--- config.mk ---
export PLATFORM = ihp-sg13g2
export DESIGN_NAME = exp_avg_mc
export DESIGN_NICKNAME = d
export VERILOG_FILES = /design/src/rtl/exp_avg_pkg.sv /design/src/rtl/exp_avg_mc_rr_arb.sv /design/src/rtl/exp_avg_mc.sv
export SDC_FILE = /design/constraint.sdc
export NUM_CORES = 1
export LEC_CHECK = 0
export ABC_AREA = 1
export BUFFER_PORTS_ARGS = -buffer_cell sg13g2_buf_2
export CORE_MARGIN = 17
export CORE_UTILIZATION = 35
export CTS_CLUSTER_DIAMETER = 60
export DETAILED_ROUTE_END_ITERATION = 8
export SLEW_MARGIN = 20
export SYNTH_ARGS = -nofsm -noshare
export SYNTH_HDL_FRONTEND = slang
export SYNTH_SLANG_ARGS = --single-unit
export TNS_END_PERCENT = 10
--- constraint.sdc ---
create_clock -name clk -period 4.2 [get_ports clk]
set_clock_uncertainty 0.05 [all_clocks]
set_input_delay 0.42 -clock clk [delete_from_list [all_inputs] [get_ports clk]]
set_output_delay 0.42 -clock clk [all_outputs]
set_load 0.05 [all_outputs]
--- src/rtl/exp_avg_pkg.sv ---
// Shared types and helpers for the multi-channel exponential averager.
package exp_avg_pkg;

  // Default geometry; the top derives its accumulator width from its own parameters.
  localparam int unsigned W_DEF    = 12;
  localparam int unsigned KMAX_DEF = 5;
  localparam int unsigned ACCW     = W_DEF + KMAX_DEF;

  typedef enum logic {
    OP_SAMPLE = 1'b0,
    OP_SEED   = 1'b1
  } op_e;

  // Limit a requested weight shift to the largest supported shift.
  function automatic int unsigned clamp_k(input int unsigned k, input int unsigned kmax);
    return (k > kmax) ? kmax : k;
  endfunction

endpackage

--- src/rtl/exp_avg_mc_rr_arb.sv ---
// Round-robin arbiter: one-hot grant, search starts one past the last grant.
module rr_arb #(
  parameter int unsigned N = 4
) (
  input  logic                 clk,
  input  logic                 rst_n,
  input  logic [N-1:0]         req,
  output logic [N-1:0]         gnt,
  output logic [$clog2(N)-1:0] gnt_idx
);

  localparam int unsigned IW = $clog2(N);

  logic [IW-1:0] last;

  // Rotating priority search starting at last+1.
  always_comb begin
    int unsigned j;
    logic        found;
    gnt     = '0;
    gnt_idx = '0;
    found   = 1'b0;
    j       = 0;
    for (int unsigned i = 0; i < N; i++) begin
      j = 32'(last) + 1 + i;
      if (j >= N) j = j - N;
      if (!found && req[j]) begin
        found   = 1'b1;
        gnt[j]  = 1'b1;
        gnt_idx = IW'(j);
      end
    end
  end

  // Pointer resets to the last channel so the first search begins at channel 0.
  always_ff @(posedge clk or negedge rst_n) begin
    if (!rst_n) begin
      last <= IW'(N - 1);
    end else if (|req) begin
      last <= gnt_idx;
    end
  end

endmodule

--- src/rtl/exp_avg_mc.sv ---
// N-channel exponential averager sharing one two-stage update datapath.
module exp_avg_mc
  import exp_avg_pkg::*;
#(
  parameter int unsigned NCH  = 4,
  parameter int unsigned W    = 12,
  parameter int unsigned KMAX = 5,
  parameter int unsigned KW   = $clog2(KMAX + 1)
) (
  input  logic              clk,
  input  logic              rst_n,
  input  logic [NCH*W-1:0]  din,
  input  logic [NCH-1:0]    smpl_req,
  input  logic [NCH-1:0]    seed_req,
  input  logic [NCH*KW-1:0] wshift,
  input  logic              ovr_clr,
  output logic [NCH*W-1:0]  avg,
  output logic [NCH-1:0]    avg_vld,
  output logic [NCH-1:0]    upd,
  output logic [NCH-1:0]    ovr
);

  localparam int unsigned AW = W + KMAX;
  localparam int unsigned CW = $clog2(NCH);
  localparam logic [AW-1:0] ACC_MAX = {{W{1'b1}}, {KMAX{1'b0}}};

  logic [NCH-1:0] psmp, psd;
  logic [NCH-1:0] req, gnt, kchg, vld_eff, ovr_set;
  logic [CW-1:0]  gnt_idx;
  logic [KW-1:0]  kcl  [NCH];
  logic [KW-1:0]  kshd [NCH];
  logic [AW-1:0]  acc  [NCH];
  op_e            op_sel;

  logic           st_vld;
  logic [CW-1:0]  st_ch;
  op_e            st_op;
  logic [W-1:0]   st_din;
  logic [KW-1:0]  st_k;
  logic [AW-1:0]  acc_rd, acc_nx;

  // Clamped shifts, weight-change detect, and "seeded or being seeded" view.
  always_comb begin
    for (int unsigned c = 0; c < NCH; c++) begin
      kcl[c]     = KW'(clamp_k(32'(wshift[c*KW +: KW]), KMAX));
      kchg[c]    = (kcl[c] != kshd[c]);
      vld_eff[c] = avg_vld[c] | (st_vld && (st_ch == CW'(c)));
    end
  end

  assign req = psmp | psd;

  rr_arb #(.N(NCH)) u_arb (
    .clk     (clk),
    .rst_n   (rst_n),
    .req     (req),
    .gnt     (gnt),
    .gnt_idx (gnt_idx)
  );

  // Granted op: pending seed, weight change or never-seeded channel all seed.
  always_comb begin
    op_sel = OP_SAMPLE;
    if (psd[gnt_idx] || kchg[gnt_idx] || !vld_eff[gnt_idx]) op_sel = OP_SEED;
  end

  // Overrun: a request hits an already-set flag that is not being granted.
  assign ovr_set = ((smpl_req & psmp) | (seed_req & psd)) & ~gnt;

  // Pending flags, shift shadows and sticky overrun.
  always_ff @(posedge clk or negedge rst_n) begin
    if (!rst_n) begin
      psmp <= '0;
      psd  <= '0;
      ovr  <= '0;
      for (int unsigned c = 0; c < NCH; c++) kshd[c] <= '0;
    end else begin
      psmp <= (psmp & ~gnt) | smpl_req;
      psd  <= (psd & ~gnt) | seed_req | (kchg & vld_eff & ~gnt);
      ovr  <= (ovr & ~{NCH{ovr_clr}}) | ovr_set;
      for (int unsigned c = 0; c < NCH; c++) kshd[c] <= kcl[c];
    end
  end

  // Stage 1: capture the granted channel, op, sample and shift.
  always_ff @(posedge clk or negedge rst_n) begin
    if (!rst_n) begin
      st_vld <= 1'b0;
      st_ch  <= '0;
      st_op  <= OP_SAMPLE;
      st_din <= '0;
      st_k   <= '0;
    end else begin
      st_vld <= |req;
      if (|req) begin
        st_ch  <= gnt_idx;
        st_op  <= op_sel;
        st_din <= din[32'(gnt_idx)*W +: W];
        st_k   <= kcl[gnt_idx];
      end
    end
  end

  // Stage 2 arithmetic: seed loads din<<k, sample folds din in with weight 2^-k.
  always_comb begin
    acc_rd = acc[st_ch];
    if (st_op == OP_SEED) acc_nx = AW'(st_din) << st_k;
    else                  acc_nx = acc_rd - (acc_rd >> st_k) + AW'(st_din);
  end

  // Stage 2 writeback of accumulator, average, valid and update pulse.
  always_ff @(posedge clk or negedge rst_n) begin
    if (!rst_n) begin
      avg     <= '0;
      avg_vld <= '0;
      upd     <= '0;
      for (int unsigned c = 0; c < NCH; c++) acc[c] <= '0;
    end else begin
      upd <= '0;
      if (st_vld) begin
        acc[st_ch]                  <= acc_nx;
        avg[32'(st_ch)*W +: W]      <= W'(acc_nx >> st_k);
        avg_vld[st_ch]              <= 1'b1;
        upd[st_ch]                  <= 1'b1;
      end
    end
  end

  // Accumulators never exceed (2^W-1)*2^KMAX.
  for (genvar c = 0; c < NCH; c++) begin : g_bound
    a_acc_bound: assert property (@(posedge clk) disable iff (!rst_n) acc[c] <= ACC_MAX);
  end

endmodule
==> impl_metrics.json, run 1 <==
{
  "yosys.area.top_type": "dfrbpq_1",
  "portBuffers": 130,
  "ant_nets": 0,
  "yosysSeqAreaShare": 0.429,
  "clock.fmax_ghz": 0.263,
  "cpMaxStageDelayCell": "o21ai_1",
  "grt_pass1_wl_mm": 67.1,
  "fp.dieArea_um2": 72200,
  "area_growth_pct": 14.6,
  "critPathMaxStageDelay_ns": 0.40,
  "grt_overflow_total": 0,
  "track_usage": 0.0783,
  "synth_most_common_cell": "nand2_1",
  "antenna_cells": 0,
  "synthFlopType": "dfrbpq_1",
  "worst_pin_slew_ns": 0.491,
  "clk_pin_slew_worst_paths_ns": 0.03,
  "rsz0062_at_grt": "false",
  "start_kind": "flip-flop",
  "die_y_um": 269,
  "cts_resized": 0,
  "finalHoldViolations": 0,
  "yosysUniqueCellTypes": 37,
  "hp-class": "primary input to flip-flop",
  "vias_per_cell": 6.16,
  "ctsHtreeMaxLevel": 5,
  "design.core.area_um2": 54000,
  "crit_type": "flip-flop to flip-flop",
  "fillCellCount": 3392,
  "clockBufferDepth": 3,
  "ys_top_cells_by_area": "dfrbpq_1 43%, nand2_1 8.1%, o21ai_1 5.8%",
  "crit_path_max_fanout": 8,
  "wire_per_inst_um": 27.1,
  "yosys_register_bits": 169,
  "die_w_um": 269,
  "fanout_violations": 1,
  "yosysWarnings": 1,
  "start_util": 0.357,
  "drive_gt1_frac": 0.176,
  "worst-path-buf-inv": 4,
  "antenna_found_initial": 0,
  "clkLatencyLatePin_ns": 0.38,
  "slew_headroom": 0.804,
  "crit_path_end_kind": "flip-flop",
  "cp_data_required_time_ns": 4.40,
  "cts_hold_buf": 0,
  "num_vias": 9853,
  "cap_violations": 0,
  "post-cts-setup-buffers": 0,
  "rows": 61,
  "cts_root_buffer": "buf_8",
  "pin_count": 131,
  "dpl.hpwl_mm": 34.7,
  "drtPass1Iterations": 5,
  "violations": "max-fanout violations",
  "grt_max_degree": 17,
  "routed_wl_mm": 43.4,
  "cts.sink_count": 169,
  "crit_path_frequent_cell": "o21ai_1",
  "initialDrtViolationCount": 527,
  "crit_family": "compound AO/OA/AOI/OAI gates",
  "cts_tree": "built",
  "drv_slew": 0,
  "synth_cells": 1375,
  "fin_tns_setup_ns": 0,
  "synth_top_area_frac": 0.429,
  "syn_avg_cell_area_um2": 14.0,
  "tap_cells": 0,
  "drcViolationCount": 0,
  "setup_viol": 0,
  "period_minus_slack_ns": 3.80,
  "grt_pass1_vias": 10000,
  "gp_congestion": 0.556,
  "crit_arrival_ns": 4.00,
  "cts_made_buffers": 49,
  "syn_area_um2": 19300,
  "netlist_top_cells_count": "214 x nand2_1, 169 x dfrbpq_1, 150 x nor2_1, 123 x o21ai_1, 105 x a21oi_1",
  "finalCritPeriodShare": 0.906,
  "syn_nets": 1446,
  "status": "finished, violations left",
  "fin_nets": 1664
}
-- area by class of cell --
cell class / instances / area (um^2) / share of cell area
multi-input combinational: 1025 / 9670 / 0.438
sequential: 169 / 8280 / 0.375
timing repair buffer: 239 / 1970 / 0.0891
clock buffer: 49 / 1500 / 0.0680
inverter: 109 / 630 / 0.0285
clock inverter: 9 / 49.0 / 0.00222
-- cells in the final DEF, fill, tap and decap left out, types with 42 or more instances in the layout --
master,Yosys,routed
nor2b_1,72,72
buf_1,54,109
a21oi_1,105,105
inv_1,103,112
buf_2,9,130
nand3_1,93,93
dfrbpq_1,169,169
nor2_1,150,150
o21ai_1,123,123
nand2_1,214,214
nand2_2,42,42
mux2_1,54,54
-- flip-flops by register name, summed over array words and instances (netlist names), 2 cells and up --
signal      count
psmp            4
ovr             4
st_ch           2
avg            48
kshd           12
st_din         12
u_arb.last      2
upd             4
st_k            3
acc            68
psd             4
avg_vld         4
-- cell families after synthesis --
| logic type | after synthesis | share of synthesized area |
|---|---|---|
| AO/OA/AOI/OAI | 271 | 0.136 |
| XOR/XNOR | 30 | 0.0226 |
| flip-flops | 169 | 0.429 |
| buffers and inverters | 181 | 0.0691 |
| multiplexers | 54 | 0.0508 |
| AND/OR/NAND/NOR | 670 | 0.292 |
-- per-layer routing --
metal | GRT usage | part of all wire | up-vias | wire (um)
Metal1 | - | - | 5068 | -
Metal2 | 0.186 | 0.51 | 4590 | 22100
Metal3 | 0.132 | 0.46 | 195 | 20100
Metal4 | 0 | 0.029 | 0 | 1280
Metal5 | 0 | 0 | - | 0
-- metrics by stage --
step	instances	hold slack, ns	utilization	instance area (um^2)	setup slack [ns]
after floorplan	1375	0.230	-	19300	1.40
after global placement	1542	0.242	0.381	20600	0.463
after detailed placement	1542	0.244	0.381	20600	0.505
after CTS	1600	0.106	0.409	22100	0.489
after global routing	1600	0.103	0.409	22100	0.118
final	1600	0.123	0.409	22100	0.395
-- final timing paths --
kind | slack (ns) | depth (start not counted) | end | start
min in group asynchronous | 0.21 | 1 | avg[28] | rst_n
worst max-delay path | 0.40 | 29 | avg[33] | st_ch[1]
worst max register to register | 0.40 | 29 | avg[33] | st_ch[1]
worst min register to register | 0.25 | 2 | avg[7] | avg[7]
worst min-delay path | 0.12 | 1 | kshd[2] | wshift[11]
max in group asynchronous | 2.74 | 6 | st_din[3] | rst_n
Power of run 1 is not shown: default switching activity piles up to over one toggle a cycle in this logic, so the estimate is an artifact.
==> inputs of run 2 (changes only) <==
--- a/config.mk
+++ b/config.mk
@@ -11,6 +11,7 @@
 export CORE_UTILIZATION = 35
 export CTS_CLUSTER_DIAMETER = 60
 export DETAILED_ROUTE_END_ITERATION = 8
+export REMOVE_ABC_BUFFERS = 1
 export SLEW_MARGIN = 20
 export SYNTH_ARGS = -nofsm -noshare
 export SYNTH_HDL_FRONTEND = slang
==> constraint.sdc (replaced) <==
create_clock -name clk -period 4.2 [get_ports clk]
set_clock_uncertainty 0.05 [all_clocks]
set_input_delay 0.21 -clock clk [delete_from_list [all_inputs] [get_ports clk]]
set_output_delay 0.21 -clock clk [all_outputs]
set_load 0.05 [all_outputs]
==> run 2 against run 1 <==
Effect of this change: sequential cell count unchanged; highest routed layer unchanged; clock-buffer cell count unchanged; the run ends with negative hold slack, max-fanout violations unresolved; register-to-register slack better by 0.06 ns; die area is the same; worst setup slack improved by 0.064 ns.
==> impl_metrics.json, run 2 (same netlist as run 1, synthesis figures left out) <==
{
  "ctsHtreeMaxLevel": 5,
  "vias_per_cell": 6.05,
  "wl_metal4_um": 870,
  "drtPass1Iterations": 5,
  "cts_made_buffers": 49,
  "initialDrtViolationCount": 400,
  "grt_pass1_vias": 9950,
  "drv_slew": 0,
  "cts_tree": "built",
  "cts.sink_count": 169,
  "critPathMaxStageDelay_ns": 0.32,
  "violations": "negative hold slack, max-fanout violations",
  "clockBufferDepth": 3,
  "fanout_violations": 1,
  "gp_congestion": 0.565,
  "cpMaxStageDelayCell": "dfrbpq_1",
  "drcViolationCount": 0,
  "cts_resized": 0,
  "crit_family": "simple AND/OR/NAND/NOR gates",
  "whs_ns": -0.00584,
  "start_kind": "flip-flop",
  "crit_path_frequent_cell": "nand3_1",
  "tap_cells": 0,
  "drive_gt1_frac": 0.174,
  "finalCritPeriodShare": 0.891,
  "fin_tns_setup_ns": 0,
  "post-cts-setup-buffers": 0,
  "regMostFlops": "acc",
  "pin_count": 131,
  "portBuffers": 130,
  "setup_ws_ns": 0.459,
  "biggestRegsByFlops": "acc: 68 flops, avg: 48 flops",
  "rsz0062_at_grt": "false",
  "crit_path_end_kind": "flip-flop",
  "cap_violations": 0,
  "layout_common_cells": "214 x nand2_1, 169 x dfrbpq_1, 150 x nor2_1",
  "cp_data_required_time_ns": 4.40,
  "rows": 61,
  "design.core.area_um2": 54000,
  "mostFrequentLayoutCell": "nand2_1",
  "grt_overflow_total": 0,
  "dp_worst_setup_slack_ns": 0.500,
  "ant_nets": 0,
  "wl_metal2_mm": 20.4,
  "setup_viol": 0,
  "cts_root_buffer": "buf_8",
  "wire_per_inst_um": 26.7,
  "die_y_um": 269,
  "fillCellCount": 3394,
  "worst_pin_slew_ns": 0.459,
  "period_minus_slack_ns": 3.74,
  "hp-class": "primary input to flip-flop",
  "slew_headroom": 0.817,
  "finalHoldViolations": 1,
  "routed_wl_mm": 43.1,
  "cts_hold_buf": 18,
  "worst-path-buf-inv": 2,
  "clk_pin_slew_worst_paths_ns": 0.03,
  "status": "finished, violations left",
  "fp.dieArea_um2": 72200,
  "grt_pass1_wl_mm": 66.3,
  "antenna_cells": 0,
  "crit_type": "flip-flop to flip-flop",
  "largest_reg_flops": 68,
  "antenna_found_initial": 0,
  "place_area_um2": 20500,
  "fin_area_um2": 22400,
  "clkLatencyLatePin_ns": 0.39,
  "dpl.hpwl_mm": 34.4,
  "track_usage": 0.0780,
  "start_util": 0.357,
  "area_growth_pct": 16.1,
  "grt_max_degree": 17,
  "wl_metal3_mm": 21.8,
  "fin_nets": 1679,
  "crit_path_max_fanout": 8,
  "die_w_um": 269,
  "crit_arrival_ns": 3.94,
  "num_vias": 9772,
  "clock.fmax_ghz": 0.267
}
-- run 2: changes by cell type in the layout (fill, tap and decap cells not counted), sizes merged --
cell,before,now
dlygate4sd3,0,19
buf,288,284
-- run 2: through the flow --
step	util	instances
2_1_floorplan	-	1303
3_3_place_gp	0.380	1538
3_5_place_dp	0.380	1538
4_1_cts	0.414	1614
5_1_grt	0.415	1615
6_report	0.415	1615
-- run 2: final timing paths --
| kind | from | to | slack, ns | cells after the start |
|---|---|---|---|---|
| worst max-delay path | st_ch[1] | avg[3] | 0.46 | 28 |
| worst min-delay path | wshift[0] | kshd[9] | -0.006 | 3 |
| worst max register to register | st_ch[1] | avg[3] | 0.46 | 28 |
| worst min register to register | avg[46] | avg[46] | 0.26 | 2 |
| max in group asynchronous | rst_n | avg[38] | 2.53 | 7 |
| min in group asynchronous | rst_n | ovr[0] | 0.37 | 2 |
-- run 2: layout make-up --
| class | instances | area (um^2) | share of cell area |
|---|---|---|---|
| timing repair buffer | 254 | 2250 | 0.101 |
| inverter | 109 | 630 | 0.0281 |
| clock inverter | 9 | 49.0 | 0.00219 |
| multi-input combinational | 1025 | 9670 | 0.432 |
| sequential | 169 | 8280 | 0.370 |
| clock buffer | 49 | 1500 | 0.0672 |
-- run 2: layer usage --
metal / global-route usage / share of wire / vias up
Metal5: 0 / 0 / -
Metal4: 0 / 0.020 / 0
Metal3: 0.142 / 0.51 / 171
Metal2: 0.173 / 0.47 / 4502
Metal1: - / - / 5099
-- run 2: worst register-to-register path: cells and delay by family (launching register included) --
| kind | cells | stage delay, ns |
|---|---|---|
| AO/OA/AOI/OAI | 7 | 0.97 |
| flip-flops | 1 | 0.32 |
| XOR/XNOR | 1 | 0.16 |
| multiplexers | 1 | 0.15 |
| AND/OR/NAND/NOR | 17 | 1.65 |
| buffers and inverters | 2 | 0.33 |
Power of run 2 is left out for the same reason.
==> inputs of run 3 (changes only) <==
--- a/config.mk
+++ b/config.mk
@@ -15,5 +15,6 @@
 export SLEW_MARGIN = 20
 export SYNTH_ARGS = -nofsm -noshare
 export SYNTH_HDL_FRONTEND = slang
+export SYNTH_HIERARCHICAL = 1
 export SYNTH_SLANG_ARGS = --single-unit
 export TNS_END_PERCENT = 10
==> run 3 against run 2 <==
Effect of this change: the flow finishes with violations (max-fanout violations); fmax fell by 0.90%; hold slack better by 0.082 ns; final area decreased by 1.9%.
==> impl_metrics.json, run 3 <==
{
  "drtPass1Iterations": 5,
  "grt_overflow_total": 0,
  "drcViolationCount": 0,
  "yosys.area.top_type": "dfrbpq_1",
  "crit_arrival_ns": 3.98,
  "crit_path_end_kind": "flip-flop",
  "critPathMaxStageDelay_ns": 0.25,
  "ys_top_cells_by_area": "dfrbpq_1 44%, nand2_1 7.9%, nor2_1 7.6%",
  "crit_path_frequent_cell": "nand2_2",
  "pin_count": 131,
  "synth_cells": 1364,
  "status": "finished, violations left",
  "tap_cells": 0,
  "largest_reg_flops": 68,
  "rsz0062_at_grt": "false",
  "start_kind": "flip-flop",
  "area_growth_pct": 16.7,
  "initialDrtViolationCount": 500,
  "setup_viol": 0,
  "violations": "max-fanout violations",
  "yosysSeqAreaShare": 0.440,
  "num_vias": 9748,
  "clk_pin_slew_worst_paths_ns": 0.03,
  "fin_nets": 1667,
  "finalCritPeriodShare": 0.899,
  "grt_pass1_wl_mm": 65.0,
  "post-cts-setup-buffers": 0,
  "yosys_register_bits": 169,
  "antenna_found_initial": 0,
  "drive_gt1_frac": 0.152,
  "clockBufferDepth": 3,
  "gp_congestion": 0.547,
  "start_util": 0.359,
  "hp-class": "primary input to flip-flop",
  "clkLatencyLatePin_ns": 0.38,
  "period_minus_slack_ns": 3.77,
  "cts_made_buffers": 49,
  "mostFrequentLayoutCell": "nand2_1",
  "crit_type": "flip-flop to flip-flop",
  "fin_tns_setup_ns": 0,
  "instances_no_fill": 1603,
  "rows": 60,
  "portBuffers": 130,
  "crit_family": "simple AND/OR/NAND/NOR gates",
  "synth_top_area_frac": 0.440,
  "ant_nets": 0,
  "fanout_violations": 1,
  "syn_area_um2": 18800,
  "cpMaxStageDelayCell": "dfrbpq_1",
  "cts.sink_count": 169,
  "vias_per_cell": 6.08,
  "wire_per_inst_um": 26.3,
  "biggestRegsByFlops": "acc: 68 flops, avg: 48 flops",
  "cts_tree": "built",
  "ctsHtreeMaxLevel": 5,
  "finalHoldViolations": 0,
  "placedCellCount": 1525,
  "fillCellCount": 3309,
  "yosysUniqueCellTypes": 33,
  "drv_slew": 0,
  "track_usage": 0.0785,
  "cp_data_required_time_ns": 4.40,
  "routed_wl_mm": 42.2,
  "syn_avg_cell_area_um2": 13.8,
  "grt_pass1_vias": 9688,
  "grt_max_degree": 17,
  "regMostFlops": "acc",
  "slew_headroom": 0.736,
  "synth_most_common_cell": "nand2_1",
  "yosysWarnings": 4,
  "post-route-util": 0.419,
  "antenna_cells": 0,
  "dpl.hpwl_mm": 33.7,
  "fp.dieArea_um2": 70700,
  "design.core.area_um2": 52500,
  "crit_path_max_fanout": 8,
  "netlist_top_cells_count": "204 x nand2_1, 196 x nor2_1, 169 x dfrbpq_1, 143 x a21oi_1, 134 x o21ai_1",
  "clock.fmax_ghz": 0.265,
  "worst-path-buf-inv": 3,
  "synthFlopType": "dfrbpq_1",
  "die_w_um": 266,
  "layout_common_cells": "204 x nand2_1, 196 x nor2_1, 169 x dfrbpq_1",
  "die_y_um": 266,
  "cap_violations": 0,
  "worst_pin_slew_ns": 0.662,
  "cts_root_buffer": "buf_8"
}
run 3: what timing repair did:
item,in CTS,in global routing
resized for setup,0,2
setup endpoints to repair,0,25
hold endpoints to repair,24,0
hold buffers,20,0
run 3: metrics by stage:
stage | instance area (um^2) | setup slack [ns] | hold slack, ns
after floorplan | 18200 | 0.368 | 0.192
after global placement | 20100 | 0.527 | 0.240
after detailed placement | 20100 | 0.417 | 0.243
after CTS | 22000 | 0.417 | 0.0543
after global routing | 22000 | 0.0143 | 0.0531
final | 22000 | 0.425 | 0.0758
run 3: worst paths after layout:
check / startpoint / end / slack (ns) / cells after the start
max in group asynchronous: rst_n / st_din[0] / 2.82 / 6
setup reg to reg: st_ch[1] / avg[35] / 0.43 / 36
min in group asynchronous: rst_n / avg_vld[3] / 0.23 / 2
hold / removal: ovr_clr / ovr[3] / 0.08 / 4
hold reg to reg: acc[62] / acc[62] / 0.25 / 2
setup / recovery: st_ch[1] / avg[35] / 0.43 / 36
run 3: logic make-up (layout without fill, tap and decap cells):
| family | Yosys count | after routing | synth area share |
|---|---|---|---|
| xor gates and xnor gates | 36 | 36 | 0.0278 |
| and+or+nand+nor | 617 | 617 | 0.266 |
| DFF | 169 | 169 | 0.440 |
| AOI/OAI and AO/OA | 313 | 313 | 0.157 |
| buffers and inverters | 188 | 427 | 0.0704 |
| muxes | 41 | 41 | 0.0395 |
run 3: final cells by class:
cell class	count	area (um^2)	area share
clock buffers	49	1500	0.0685
clock inverters	9	49.0	0.00223
inverters	115	650	0.0296
multi-input cells	1007	9220	0.420
flip-flops and latches	169	8280	0.377
repair buffers	254	2270	0.103
run 3: tightest hold or removal path: cells and delay by family:
kind,cells,cell delay [ns]
buffers and inverters,2,0.14
and+or+nand+nor,2,0.12
run 3: routing by layer:
layer / vias up / routed length, um / global-route usage
Metal1: 5054 / - / -
Metal2: 4481 / 20300 / 0.178
Metal3: 209 / 20500 / 0.138
Metal5: - / 42 / 0
Metal4: 4 / 1440 / 0.00177
Power of run 3 is left out for the same reason.
